### src/rtl/dac_mode_scheduler.sv
`default_nettype none
// ============================================================================
// Module      : dac_mode_scheduler
// Description : Owns the one-hot generator run enables of the DAC sample path.
//               Every mode change runs drain -> clear -> wait-ready -> run.
//               Muxes the active generator's batch to the DAC and returns a
//               2-bit status response to the PS side.
// Revision    : 1.0 - initial release
// ============================================================================
module dac_mode_scheduler #(
    parameter int BATCH_WIDTH  = 32,
    parameter int DRAIN_CYCLES = 4,
    parameter int RDY_TIMEOUT  = 1024
) (
    input  logic                     dac_clk,
    input  logic                     dac_rstn,
    input  logic [1:0]               cmd_mode,
    input  logic                     cmd_valid,
    output logic                     cmd_ready,
    input  logic [2:0]               gen_rdy,
    input  logic [3*BATCH_WIDTH-1:0] gen_batch,
    input  logic [2:0]               gen_valid,
    input  logic                     dac0_rdy,
    output logic                     run_shift_regs,
    output logic                     run_trig_wav,
    output logic                     run_pwl,
    output logic                     gen_clear,
    output logic [BATCH_WIDTH-1:0]   dac_batch,
    output logic                     valid_dac_batch,
    output logic [1:0]               active_mode,
    output logic [15:0]              underrun_cnt,
    output logic [1:0]               resp_out,
    output logic                     resp_valid,
    input  logic                     resp_rdy
);

    // One counter serves both the drain length and the ready timeout
    localparam int c_cnt_max = (RDY_TIMEOUT > DRAIN_CYCLES) ? RDY_TIMEOUT : DRAIN_CYCLES;
    localparam int c_cnt_w   = $clog2(c_cnt_max + 1);

    localparam logic [1:0] c_resp_ok      = 2'b00;
    localparam logic [1:0] c_resp_halted  = 2'b01;
    localparam logic [1:0] c_resp_timeout = 2'b10;

    typedef enum logic [2:0] {
        S_IDLE     = 3'd0,
        S_DRAIN    = 3'd1,
        S_CLEAR    = 3'd2,
        S_WAIT_RDY = 3'd3,
        S_RUN      = 3'd4
    } state_t;

    state_t                 r_state;
    logic [1:0]             r_target;
    logic [c_cnt_w-1:0]     r_cnt;
    logic [2:0]             r_run;
    logic                   r_gen_clear;
    logic [1:0]             r_active;
    logic [1:0]             r_resp;
    logic                   r_resp_valid;
    logic [BATCH_WIDTH-1:0] r_batch;
    logic                   r_batch_valid;
    logic [15:0]            r_underrun;

    logic                   w_cmd_ready;
    logic                   w_accept;
    logic                   w_same;
    logic                   w_new_mode;
    logic                   w_leave_run;
    logic                   w_tgt_rdy;
    logic [2:0]             w_tgt_onehot;
    logic                   w_sel_valid;
    logic [BATCH_WIDTH-1:0] w_sel_batch;

    // Commands are taken only in a stable state with no response outstanding
    assign w_cmd_ready = dac_rstn && ((r_state == S_IDLE) || (r_state == S_RUN)) && !r_resp_valid;
    assign w_accept    = cmd_valid && w_cmd_ready;
    assign w_same      = w_accept && (r_state == S_RUN) && (cmd_mode == r_active);
    assign w_new_mode  = w_accept && (cmd_mode != 2'd0) && !w_same;
    assign w_leave_run = w_accept && (r_state == S_RUN) && !w_same;

    // Target-generator ready and run-enable decode
    always_comb begin
        w_tgt_rdy    = 1'b0;
        w_tgt_onehot = 3'b000;
        case (r_target)
            2'd1:    begin w_tgt_rdy = gen_rdy[0]; w_tgt_onehot = 3'b001; end
            2'd2:    begin w_tgt_rdy = gen_rdy[1]; w_tgt_onehot = 3'b010; end
            2'd3:    begin w_tgt_rdy = gen_rdy[2]; w_tgt_onehot = 3'b100; end
            default: begin w_tgt_rdy = 1'b0;       w_tgt_onehot = 3'b000; end
        endcase
    end

    // Select the running generator's valid and batch slice
    always_comb begin
        w_sel_valid = 1'b0;
        w_sel_batch = gen_batch[0 +: BATCH_WIDTH];
        case (r_active)
            2'd1:    begin w_sel_valid = gen_valid[0]; w_sel_batch = gen_batch[0*BATCH_WIDTH +: BATCH_WIDTH]; end
            2'd2:    begin w_sel_valid = gen_valid[1]; w_sel_batch = gen_batch[1*BATCH_WIDTH +: BATCH_WIDTH]; end
            2'd3:    begin w_sel_valid = gen_valid[2]; w_sel_batch = gen_batch[2*BATCH_WIDTH +: BATCH_WIDTH]; end
            default: begin w_sel_valid = 1'b0;         w_sel_batch = gen_batch[0 +: BATCH_WIDTH]; end
        endcase
    end

    // Mode-switch sequencer with registered enables, clear pulse and response
    always_ff @(posedge dac_clk or negedge dac_rstn) begin
        if (!dac_rstn) begin
            r_state      <= S_IDLE;
            r_target     <= 2'd0;
            r_cnt        <= '0;
            r_run        <= 3'b000;
            r_gen_clear  <= 1'b0;
            r_active     <= 2'd0;
            r_resp       <= 2'b00;
            r_resp_valid <= 1'b0;
        end else begin
            r_gen_clear <= 1'b0;
            if (r_resp_valid && resp_rdy) begin
                r_resp_valid <= 1'b0;
            end
            case (r_state)
                S_IDLE: begin
                    if (w_accept) begin
                        if (cmd_mode == 2'd0) begin
                            r_resp       <= c_resp_halted;
                            r_resp_valid <= 1'b1;
                        end else begin
                            // Nothing is running, so there is nothing to drain
                            r_target    <= cmd_mode;
                            r_gen_clear <= 1'b1;
                            r_state     <= S_CLEAR;
                        end
                    end
                end
                S_RUN: begin
                    if (w_same) begin
                        r_resp       <= c_resp_ok;
                        r_resp_valid <= 1'b1;
                    end else if (w_accept) begin
                        r_target <= cmd_mode;
                        r_run    <= 3'b000;
                        r_active <= 2'd0;
                        r_cnt    <= '0;
                        r_state  <= S_DRAIN;
                    end
                end
                S_DRAIN: begin
                    if (r_cnt == c_cnt_w'(DRAIN_CYCLES - 1)) begin
                        r_gen_clear <= 1'b1;
                        r_state     <= S_CLEAR;
                    end else begin
                        r_cnt <= r_cnt + c_cnt_w'(1);
                    end
                end
                S_CLEAR: begin
                    r_cnt <= '0;
                    if (r_target == 2'd0) begin
                        r_resp       <= c_resp_halted;
                        r_resp_valid <= 1'b1;
                        r_state      <= S_IDLE;
                    end else begin
                        r_state <= S_WAIT_RDY;
                    end
                end
                S_WAIT_RDY: begin
                    // Ready is checked first so it wins on the timeout cycle
                    if (w_tgt_rdy) begin
                        r_run        <= w_tgt_onehot;
                        r_active     <= r_target;
                        r_resp       <= c_resp_ok;
                        r_resp_valid <= 1'b1;
                        r_state      <= S_RUN;
                    end else if (r_cnt == c_cnt_w'(RDY_TIMEOUT - 1)) begin
                        r_resp       <= c_resp_timeout;
                        r_resp_valid <= 1'b1;
                        r_state      <= S_IDLE;
                    end else begin
                        r_cnt <= r_cnt + c_cnt_w'(1);
                    end
                end
                default: r_state <= S_IDLE;
            endcase
        end
    end

    // Batch forwarding to the DAC and underrun accounting
    always_ff @(posedge dac_clk or negedge dac_rstn) begin
        if (!dac_rstn) begin
            r_batch       <= '0;
            r_batch_valid <= 1'b0;
            r_underrun    <= 16'd0;
        end else begin
            r_batch_valid <= 1'b0;
            if (w_new_mode) begin
                r_underrun <= 16'd0;
            end else if ((r_state == S_RUN) && !w_leave_run && w_sel_valid) begin
                if (dac0_rdy) begin
                    r_batch       <= w_sel_batch;
                    r_batch_valid <= 1'b1;
                end else if (r_underrun != 16'hFFFF) begin
                    r_underrun <= r_underrun + 16'd1;
                end
            end
        end
    end

    assign cmd_ready       = w_cmd_ready;
    assign run_shift_regs  = r_run[0];
    assign run_trig_wav    = r_run[1];
    assign run_pwl         = r_run[2];
    assign gen_clear       = r_gen_clear;
    assign dac_batch       = r_batch;
    assign valid_dac_batch = r_batch_valid;
    assign active_mode     = r_active;
    assign underrun_cnt    = r_underrun;
    assign resp_out        = r_resp;
    assign resp_valid      = r_resp_valid;

endmodule
`default_nettype wire

### config.mk
export PLATFORM = ihp-sg13g2
export DESIGN_NAME = dac_mode_scheduler
export DESIGN_NICKNAME = d
export VERILOG_FILES = /design/src/rtl/dac_mode_scheduler.sv
export SDC_FILE = /design/constraint.sdc
export NUM_CORES = 1
export LEC_CHECK = 0
export BUFFER_PORTS_ARGS = -buffer_cell sg13g2_buf_2
export CORE_MARGIN = 22
export CORE_UTILIZATION = 53
export DETAILED_ROUTE_END_ITERATION = 6
export PLACE_DENSITY = 0.83
export SLEW_MARGIN = 5
export SYNTH_ARGS = -nofsm -noshare
export SYNTH_HDL_FRONTEND = slang
export SYNTH_SLANG_ARGS = --single-unit
### constraint.sdc
create_clock -name dac_clk -period 1.6 [get_ports dac_clk]
set_input_delay 0.16 -clock dac_clk [delete_from_list [all_inputs] [get_ports dac_clk]]
set_output_delay 0.16 -clock dac_clk [all_outputs]
set_load 0.005 [all_outputs]
# Word-level counts from Yosys, hierarchy flattened
# Cells that the tools add are included.
[op_classes]
add_sub_neg = 2
n_mul = 0
n_div = 0
magnitude_cmp = 0
eq_ne = 28
shifts = 0
mux = 58
bitwise_logic = 1
n_reduce_logical = 32
[ops]
columns = ["operator", "count"]
rows = [
  ["two-way mux 16 bit", 4],
  ["one-hot mux 32 bit (2 select lines)", 1],
  ["two-way mux 11 bit", 5],
  ["one-hot mux 11 bit (4 select lines)", 1],
  ["two-way mux 3 bit", 10],
  ["two-way mux 2 bit", 14],
  ["inequality test 2 bit (second input constant)", 11],
  ["AND reduction 6 bit", 3],
  ["adder 16 x 1 -> 16 bit (second input constant)", 1],
  ["inequality test 16 bit (second input constant)", 1],
  ["one-hot mux 3 bit (5 select lines)", 1],
  ["two-way mux 1 bit", 13],
  ["adder 11 x 1 -> 11 bit (second input constant)", 1],
  ["equality test 11 x 10 -> 1 bit (second input constant)", 1],
  ["equality test 11 x 2 -> 1 bit (second input constant)", 1],
  ["logical AND 1 bit", 11],
  ["nonzero test 2 bit", 5],
  ["one-hot mux 3 bit (3 select lines)", 1],
  ["equality test 2 bit (second input constant)", 4],
  ["one-hot mux 2 bit (2 select lines)", 2],
  ["one-hot mux 2 bit (4 select lines)", 1],
  ["nonzero test 4 bit", 2],
  ["equality test 3 x 2 -> 1 bit (second input constant)", 2],
  ["one-hot mux 1 bit (3 select lines)", 2],
  ["other kinds (17)", 23],
]
[totals]
register_bits = 74
latchBits = 0
ram_bits = 0
rom_bits = 0
inputBits = 109
out_inout_bits = 59
word_cells = 132
memories = 0

# Longest topological paths before layout
# Gate-level depths: netlist of run 1.
[depth]
depth_word = 14
mapped_depth = 9
depth_no_buf = 5

# Worst setup path after synthesis of run 1
# Ideal clock, no wire load.
[synth_timing]
path_kind = "reg2reg"
start = "reg r_underrun[2], in the netlist underrun_cnt[2]"
end = "reg r_underrun[8], in the netlist underrun_cnt[8]"
setup_time_ps = 122
t_arrival_ps = 1148
t_required_ps = 1478
path_slack_ps = 331
path_stages_with_launch = 9
path_buffers = 3
period_less_slack_ps = 1269
path_cell_list = "dfrbpq_1 nand4_1 buf_4 or4_1 buf_1 or2_1 buf_2 nand4_1 mux2_1"
[synth_via]
elab_chain_cells = 5
word_cells_on_any_way = 8
cone_classes = "add/sub: 1; eq/ne: 1; mux: 4; reduce/logical: 2"
[synth_rtl]
columns = ["item", "line_no", "text"]
rows = [
  ["from (decl)", "63", "logic [15:0] r_underrun;"],
  ["from (signal assigned)", "202", "r_underrun <= r_underrun + 16'd1;"],
  ["adder 16 x 1 -> 16 bit", "202", ""],
  ["two-way mux 16 bit", "201", "end else if (r_underrun != 16'hFFFF) begin"],
  ["two-way mux 16 bit", "198", "if (dac0_rdy) begin"],
  ["two-way mux 16 bit", "197", "end else if ((r_state == S_RUN) && !w_leave_run && w_sel_valid) begin"],
  ["two-way mux 16 bit", "195", "if (w_new_mode) begin"],
]
# Parallel ways exist; a longest one is shown, timed or not. The select of a mux whose other input is x is not followed.
# A chain may end at the register's enable or synchronous reset.

# Worst setup path in the final report of run 1
[layout_timing]
start = "reg r_state[1]"
end = "reg r_batch[30], in the netlist dac_batch[30]"
[layout_via]
elab_chain_cells = 13
word_cells_on_any_way = 17
cone_classes = "eq/ne: 1; bitwise: 1; reduce/logical: 15"
[layout_rtl]
columns = ["item", "line_no", "text"]
rows = [
  ["from (decl)", "53", "state_t r_state;"],
  ["from (signal assigned)", "109", "r_state <= S_IDLE;"],
  ["from (signal assigned)", "132", "r_state <= S_CLEAR;"],
  ["from (signal assigned)", "145", "r_state <= S_DRAIN;"],
  ["equality test 3 bit or zero test 3 bit (tied branches)", "-", ""],
  ["logical OR 1 bit", "76", "assign w_cmd_ready = dac_rstn && ((r_state == S_IDLE) || (r_state == S_RUN)) && !r_resp_valid;"],
  ["logical AND 1 bit (2 in a row)", "76", ""],
  ["logical AND 1 bit", "77", "assign w_accept = cmd_valid && w_cmd_ready;"],
  ["logical AND 1 bit", "78, 80", ""],
  ["logical AND 1 bit", "78", "assign w_same = w_accept && (r_state == S_RUN) && (cmd_mode == r_active);"],
  ["zero test 1 bit", "79, 80", ""],
  ["logical AND 1 bit", "80", "assign w_leave_run = w_accept && (r_state == S_RUN) && !w_same;"],
  ["zero test 1 bit", "197", ""],
  ["logical AND 1 bit (2 in a row)", "197", ""],
  ["AND reduction 3 bit (no source line) (*)", "-", ""],
  ["to (signal assigned)", "199", "r_batch <= w_sel_batch;"],
  ["to (decl)", "61", "logic [BATCH_WIDTH-1:0] r_batch;"],
]
# Mark *: on every way between the ends. The rest lies on a longest branch, timed or not.

==> results of run 1 <==
[layout by cell type (no fill, tap or decap), types with 3 or more instances in the layout]
| master | instances |
|---|---|
| a21o_1 | 6 |
| a21oi_1 | 17 |
| a221oi_1 | 4 |
| a22oi_1 | 12 |
| and2_1 | 21 |
| and3_1 | 3 |
| buf_1 | 54 |
| buf_2 | 170 |
| buf_8 | 16 |
| dfrbpq_1 | 74 |
| inv_1 | 30 |
| mux2_1 | 16 |
| nand2_1 | 81 |
| nand2b_1 | 40 |
| nand3_1 | 43 |
| nand3b_1 | 4 |
| nand4_1 | 11 |
| nor2_1 | 23 |
| nor2b_1 | 5 |
| nor3_1 | 8 |
| nor4_1 | 4 |
| o21ai_1 | 87 |
| or3_1 | 3 |
| or4_1 | 5 |
| xnor2_1 | 3 |
[power by group through the flow]
| stage | logic (mW) | registers [mW] | clock network (mW) |
|---|---|---|---|
| after floorplan | 0.997 | 2.97 | 0 |
| after global placement | 1.16 | 3.04 | 0 |
| after detailed placement | 1.20 | 3.06 | 0 |
| after CTS | 1.21 | 3.03 | 1.27 |
| after global routing | 1.36 | 3.06 | 1.34 |
| final | 1.24 | 3.03 | 1.25 |
[logic make-up after synthesis]
group	count (synthesis)	share of synthesized area, %
XOR/XNOR	4	0.703
AO/OA/AOI/OAI	129	15.1
multiplexers	17	3.76
flip-flops	74	43.9
AND/OR/NAND/NOR	260	28.0
buffers and inverters	74	8.54
[cells in the mapped netlist (9+ instances only)]
cell	number	area (µm²)
o21ai_1	87	789
nor2_1	23	167
buf_1	24	174
nand2_1	81	588
dfrbpq_1	74	3630
nand2b_1	40	363
a21oi_1	17	154
mux2_1	16	290
nand3_1	43	390
and2_1	21	191
buf_8	9	212
a22oi_1	12	130
nand4_1	11	120
inv_1	24	131
[worst max-delay path by stage]
stage	slack, ns	startpoint	endpoint
floorplan	0.33	underrun_cnt[2]$_DFFE_PN0P_	underrun_cnt[8]$_DFFE_PN0P_
global placement	0.16	r_cnt[3]$_DFFE_PN0P_	r_cnt[5]$_DFFE_PN0P_
detailed placement	0.07	r_cnt[3]$_DFFE_PN0P_	r_cnt[5]$_DFFE_PN0P_
CTS	0.04	active_mode[0]$_DFFE_PN0P_	active_mode[0]
global route	0.006	r_state[1]$_DFFE_PN0P_	dac_batch[30]$_DFFE_PN0P_
finish	0.16	r_state[1]$_DFFE_PN0P_	dac_batch[30]$_DFFE_PN0P_
[per-stage QoR]
stage,power (mW),hold slack (ns)
3_5_place_dp,4.26,0.276
2_1_floorplan,3.97,0.257
3_3_place_gp,4.20,0.273
4_1_cts,5.51,0.0441
5_1_grt,5.76,0.0310
6_report,5.53,0.0498
[timing repair]
item,in CTS,in global routing
resized for setup,0,2
endpoints found under the setup margin,0,11
setup buffers,0,2
[sequential cells by signal, summed over array words and instances, names as in the netlist, 2 cells and up]
register,flops
r_state,3
dac_batch,32
r_run,3
underrun_cnt,16
resp_out,2
r_target,2
r_cnt,11
active_mode,2
[per-layer routing]
metal,vias up,GRT usage [%],wire length [µm]
Metal4,2,0.766,969
Metal3,160,13.1,7980
Metal1,2359,-,-
Metal5,-,0,9
Metal2,2154,26.1,11400
[area by class of cell]
| class | instances | area share, % |
|---|---|---|
| clock buffers | 17 | 3.90 |
| clock inverters | 6 | 0.325 |
| inverters | 26 | 1.44 |
| multi-input cells | 410 | 39.1 |
| flip-flops and latches | 74 | 36.0 |
| repair buffers | 224 | 19.2 |
==> flow_summary.ini, run 1 <==
[outcome]
outcome = finished with violations
violations = fanout limit

[routing]
ant_nets = 0
vias_per_cell = 6.18
first_pass_iters = 4
routed_wl_um = 20400
route.detailed.drc = 0
vias = 4675
drt-wirelength-per-cell_um = 26.9
drt_iter0_markers = 241

[final_layout]
antenna-diode-count = 0
fin_area_um2 = 10100
drive_gt1_share_pct = 26.2
nFillCells = 767
syn2layout_area_growth_pct = 21.8
final-seq-area_um2 = 3630
utilization_pct = 66.9
multiInputGateArea_um2 = 3930
fin_nets = 862
stdcell_count = 757

[timing]
finalWorstSetupSlack_ns = 0.159
hold_viol_final = 0
setup_viol = 0
relSlewSlack_pct = 84.4
drv_fanout = 1
rsz0062_at_grt = no
tns_ns = 0
worst_pin_slew_ns = 0.391
drv_slew = 0
fmax_mhz = 694
finalClockSkew_ns = 0.00736
period_needed_ns = 1.44
period_share_pct = 90.1

[pwr]
cellPowerDensity_nw_per_um2 = 549
ir_drop_uv = 11700
p_comb_share_pct = 22.4
pwr-share-seq_pct = 54.9
p_leak_nw = 368
p_int_mw = 4.17
swShare_pct = 24.5
power_frac_clock_pct = 22.7
switching_power_mw = 1.35

[place]
preCtsSetupSlack_ns = 0.0735
dp_hpwl_um = 17000
dp_cells = 732
portBuffers = 167
place_area_um2 = 9620
gp_congestion = 0.609

[die]
row_count = 32
die-area_um2 = 28500
tap_cells = 0
fp.dieW_um = 169
coreArea_um2 = 15000
die_h_um = 169
start_util_pct = 54.9
ios = 168

[synth]
synth_flop_cell = dfrbpq_1
ys_warn_count = 1
yosys_register_bits = 74
ys_seq_area_share_pct = 43.9
syn_area_um2 = 8260
ys_types = 37
syn_inst = 558
syn-num-nets = 667
postSynthAreaPerCell_um2 = 14.8

[clock_tree]
cts_sinks = 74
cts-htree-levels = 4
clock_path_buffers = 2
clk_latency_ns = 0.33
cts_root_buffer = buf_4
cts_tree = done
cts_buffers = 17
ctsHoldBuffers = 0
clk_pin_slew_worst_paths_ns = 0.03

[critical_path]
crit_cells = 6
r2r-end = dac_batch[30]$_DFFE_PN0P_
rrSetupSlack_ns = 0.16
cp_common_cell = buf_1
cp_cell_sequence = nor2_1 -> and2_1 -> nand4_1 -> buf_1 -> buf_1 -> o21ai_1
crit_path_start_kind = register
endpoint_kind = register
worst-path-buf-inv = 2
slowest_stage = nand4_1
cp.required_ns = 1.79
path_class = reg2reg
slowest_delay_ns = 0.26
r2r_start = r_state[1]$_DFFE_PN0P_
worst_ep_arrival_time_ns = 1.63
crit_fanout = 8
rr_worst_depth = 6
crit_family = simple AND/OR/NAND/NOR gates

[hold_path]
hold_path_end = r_target[1]$_DFFE_PN0P_
hold_class = in2reg
hold_start = cmd_mode[1]
hold_depth = 2

[job]
drv_cap = 0

[grt]
grt_pass1_wl_um = 31000
grt_max_degree = 17
grt_pass1_vias = 4547
antenna_found_initial = 0
grt.total_usage_pct = 9.59
grt-ovfl-total = 0
Power figures use the tool's default switching activity.
==> run 2: changes to the inputs <==
- CORE_MARGIN: 22 -> 25
- CTS_BUF_LIST: not set -> sg13g2_buf_4 sg13g2_buf_8
- GPL_TIMING_DRIVEN: not set -> 0
==> flow_summary.ini, run 2 (same netlist as run 1, synthesis figures left out) <==
[hold_path]
hold_class = in2reg

[timing]
finalWorstSetupSlack_ns = 0.0654
setup_viol = 0
hold_viol_final = 0
worst_pin_slew_ns = 0.290
period_needed_ns = 1.53
finalClockSkew_ns = 0.00387
relSlewSlack_pct = 88.4
fmax_mhz = 652
drv_fanout = 1
drv_slew = 0
period_share_pct = 95.9

[final_layout]
final_cell_mix = 180 x buf_2, 87 x o21ai_1, 80 x nand2_1
largest_reg_flops = 32
fin_area_um2 = 10600
stdcell_count = 792
syn2layout_area_growth_pct = 28.4
drive_gt1_share_pct = 30.1
nFillCells = 741
layout_commonest_cell = buf_2
antenna-diode-count = 0
fin_nets = 897

[place]
gp_congestion = 0.601
portBuffers = 167
dp_hpwl_um = 18300
dp_cells = 766
preCtsSetupSlack_ns = -0.765
place_area_um2 = 10100

[grt]
grt_max_degree = 17
grt_pass1_wl_um = 34300
antenna_found_initial = 0
grt.total_usage_pct = 9.81
grt_pass1_vias = 4853
grt-ovfl-total = 0

[critical_path]
worst_ep_arrival_time_ns = 1.74
crit_family = buffers and inverters
crit_path_end = r_cnt[4]$_DFFE_PN0P_
slowest_delay_ns = 0.23
rrSetupSlack_ns = 0.07
crit_fanout = 8
endpoint_kind = register
path_class = reg2reg
worst-path-buf-inv = 4
r2r_start = r_state[1]$_DFFE_PN0P_
r2r-end = r_cnt[4]$_DFFE_PN0P_
startpoint = r_state[1]$_DFFE_PN0P_
crit_cells = 9
rr_worst_depth = 9
slowest_stage = nand3b_1
crit_path_start_kind = register
cp.required_ns = 1.80
cp_cell_sequence = buf_4 -> buf_1 -> nand3b_1 -> a221oi_1 -> buf_2 -> a22oi_1 -> buf_1 -> nand3b_1 -> a22oi_1

[clock_tree]
clock_path_buffers = 2
cts-htree-levels = 4
cts_tree = done
cts_buffers = 17
clk_latency_ns = 0.33
cts_root_buffer = buf_4
clk_pin_slew_worst_paths_ns = 0.03
cts_sinks = 74

[routing]
route.detailed.drc = 0
vias_per_cell = 6.12
routed_wl_um = 22600
wl_metal4_um = 1430
first_pass_iters = 4
wl_metal2_um = 12300
ant_nets = 0
drt-wirelength-per-cell_um = 28.5
drt_iter0_markers = 332
dr_wl_metal3_um = 8870
vias = 4850

[die]
coreArea_um2 = 15000
tap_cells = 0
row_count = 32
die_h_um = 175
start_util_pct = 54.9
die-area_um2 = 30600
fp.dieW_um = 175
ios = 168

[pwr]
cellPowerDensity_nw_per_um2 = 545
p_leak_nw = 346
ir_drop_uv = 11500

[outcome]
outcome = finished with violations
violations = fanout limit

[job]
drv_cap = 0
## run 2: changes by cell type in the layout (fill, tap and decap cells not counted), sizes merged
cell / previous run / this run
buf: 241 / 276
## run 2: metal layers
metal	part of all wire [%]	GRT usage (%)	vias to the layer above
Metal1	-	-	2435
Metal2	54	26.3	2214
Metal3	39	13.5	201
Metal4	6.3	1.06	0
Metal5	0	0	-
## run 2: repair_timing
action                     CTS  global route
hold endpoints to repair     0             0
setup endpoints to repair   64            44
setup buffers                1             3
gates resized for setup     12            13
hold buffers                 0             0
cloned                       0             0
pin swaps                    1             4
## run 2: how the worst min path moves through the flow
stage / from / to / slack (ns) / cells past startpoint
3_5_place_dp: dac_batch[16]$_DFFE_PN0P_ / dac_batch[16]$_DFFE_PN0P_ / 0.28 / 2
6_report: cmd_mode[0] / r_target[0]$_DFFE_PN0P_ / 0.04 / 2
2_1_floorplan: dac_rstn / active_mode[0]$_DFFE_PN0P_ / 0.26 / 0
3_3_place_gp: dac_batch[17]$_DFFE_PN0P_ / dac_batch[17]$_DFFE_PN0P_ / 0.27 / 2
4_1_cts: gen_batch[5] / dac_batch[5]$_DFFE_PN0P_ / 0.03 / 3
5_1_grt: gen_batch[5] / dac_batch[5]$_DFFE_PN0P_ / 0.02 / 3
## run 2: cell type report
cell class / instances / area, µm² / area share [%]
multi-input cells: 410 / 3940 / 37.1
inverters: 26 / 145 / 1.37
clock buffers: 17 / 392 / 3.69
flip-flops and latches: 74 / 3630 / 34.2
clock inverters: 6 / 32.7 / 0.308
plain buffers: 48 / 561 / 5.28
repair buffers: 211 / 1910 / 18.0
## run 2: where the power goes
group	switching [mW]	internal [mW]	total [mW]
Clock	0.519	0.764	1.28
Sequential	0.127	2.85	2.98
Combinational	0.799	0.723	1.52
## run 2: through the flow
step | utilization [%] | setup TNS, ns | total power [mW] | hold WS [ns]
2_1_floorplan | - | 0 | 3.97 | 0.257
6_report | 70.5 | 0 | 5.78 | 0.0449
3_3_place_gp | 65.0 | -48.48 | 4.37 | 0.270
3_5_place_dp | 67.0 | -38.60 | 4.47 | 0.275
4_1_cts | 70.0 | 0 | 5.77 | 0.0275
5_1_grt | 70.5 | -0.0668 | 6.04 | 0.0204
==> run 3: changes to the inputs <==
- BUFFER_PORTS_ARGS: -buffer_cell sg13g2_buf_2 -> -buffer_cell sg13g2_buf_4
==> flow_summary.ini, run 3 (same netlist as run 1, synthesis figures left out) <==
[outcome]
outcome = finished with violations
violations = fanout limit

[routing]
route.detailed.drc = 0
routed_wl_um = 23000
dr_wl_metal3_um = 8920
drt_iter0_markers = 361
ant_nets = 0
vias = 4898
wl_metal2_um = 12700
drt-wirelength-per-cell_um = 29.1
vias_per_cell = 6.21
wl_metal4_um = 1360
first_pass_iters = 5

[critical_path]
worst-path-buf-inv = 9
worst_ep_arrival_time_ns = 1.69
cp.required_ns = 1.79
slowest_delay_ns = 0.17
endpoint_kind = register
slowest_stage = dfrbpq_1
crit_fanout = 8
crit_family = buffers and inverters
cp_cell_sequence = buf_2 -> buf_4 -> and2_1 -> buf_8 -> buf_4 -> nand4_1 -> buf_1 -> buf_2 -> buf_2 -> buf_2 -> buf_4 -> o21ai_1
cp_common_cell = buf_2
crit_path_start_kind = register
path_class = reg2reg

[die]
start_util_pct = 54.9
row_count = 32
ios = 168
fp.dieW_um = 175
coreArea_um2 = 15000
tap_cells = 0
die_h_um = 175
die-area_um2 = 30600

[timing]
tns_ns = 0
relSlewSlack_pct = 87.6
drv_slew = 0
finalWorstSetupSlack_ns = 0.0952
period_share_pct = 94.1
fmax_mhz = 665
hold_viol_final = 0
drv_fanout = 1
finalClockSkew_ns = 0.00627
period_needed_ns = 1.50
setup_viol = 0
worst_pin_slew_ns = 0.311

[place]
dp_cells = 765
portBuffers = 167
gp_congestion = 0.604
dp_hpwl_um = 18800
preCtsSetupSlack_ns = -0.509

[clock_tree]
cts_buffers = 17
cts_tree = done
clock_path_buffers = 2
cts-htree-levels = 4
cts_root_buffer = buf_4
clk_pin_slew_worst_paths_ns = 0.03
clk_latency_ns = 0.33
cts_sinks = 74

[final_layout]
largest_reg_flops = 32
final_cell_mix = 180 x buf_4, 87 x o21ai_1, 80 x nand2_1
drive_gt1_share_pct = 29.8
stdcell_count = 789
fin_nets = 894
nFillCells = 660
multiInputGateArea_um2 = 3940
utilization_pct = 76.4
final-seq-area_um2 = 3630
antenna-diode-count = 0
syn2layout_area_growth_pct = 39.0
layout_commonest_cell = buf_4

[pwr]
finalPower_mw = 5.85
ir_drop_uv = 8110
cellPowerDensity_nw_per_um2 = 510
p_leak_nw = 321

[grt]
grt.total_usage_pct = 10.0
grt-ovfl-total = 0
grt_max_degree = 17
grt_pass1_wl_um = 34900
grt_pass1_vias = 4776
antenna_found_initial = 0

[hold_path]
hold_class = in2reg

[job]
drv_cap = 0
==> run 3: cell types whose count changed in the layout (fill, tap and decap cells not counted), sizes merged <==
cell / before / now
buf: 276 / 273
==> run 3: final timing paths <==
path | slack, ns | cells after the start | start | end
worst min register to register | 0.29 | 2 | dac_batch[11]$_DFFE_PN0P_ | dac_batch[11]$_DFFE_PN0P_
worst max register to register | 0.1 | 12 | r_state[2]$_DFFE_PN0P_ | dac_batch[31]$_DFFE_PN0P_
max in group asynchronous | 0.86 | 4 | dac_rstn | dac_batch[9]$_DFFE_PN0P_
worst min-delay path | 0.04 | 2 | cmd_mode[0] | r_target[0]$_DFFE_PN0P_
min in group asynchronous | 0.19 | 2 | dac_rstn | dac_batch[16]$_DFFE_PN0P_
worst max-delay path | 0.1 | 12 | r_state[2]$_DFFE_PN0P_ | dac_batch[31]$_DFFE_PN0P_
==> run 3: metal layers <==
metal	track usage, %	up-vias	share of wire [%]
Metal2	27.7	2258	55
Metal5	0	-	0
Metal1	-	2434	-
Metal3	13.4	206	39
Metal4	0.637	0	5.9
==> run 3: timing repair <==
item	4_1_cts	5_1_grt
hold buffers	0	0
resized for setup	9	14
setup buffers	1	0
pin swaps	1	2
setup endpoints to repair	34	44
==> run 3: area by class of cell <==
type	count	share of cell area, %
Buffer	48	4.96
Clock buffer	17	3.41
Timing Repair Buffer	208	24.2
Inverter	26	1.26
Sequential cell	74	31.6
Multi-Input combinational cell	410	34.3
Clock inverter	6	0.284
==> run 3: report_power, final <==
| part | switching [mW] | total [mW] | internal [mW] |
|---|---|---|---|
| Combinational | 0.794 | 1.61 | 0.816 |
| Sequential | 0.129 | 2.98 | 2.85 |
| Clock | 0.503 | 1.27 | 0.763 |
==> run 3: through the flow <==
step / hold slack [ns] / instance area (µm²)
floorplan: 0.257 / 8260
CTS: 0.0227 / 11400
detailed placement: 0.279 / 11000
global placement: 0.275 / 10700
finish: 0.0373 / 11500
global route: 0.0101 / 11500
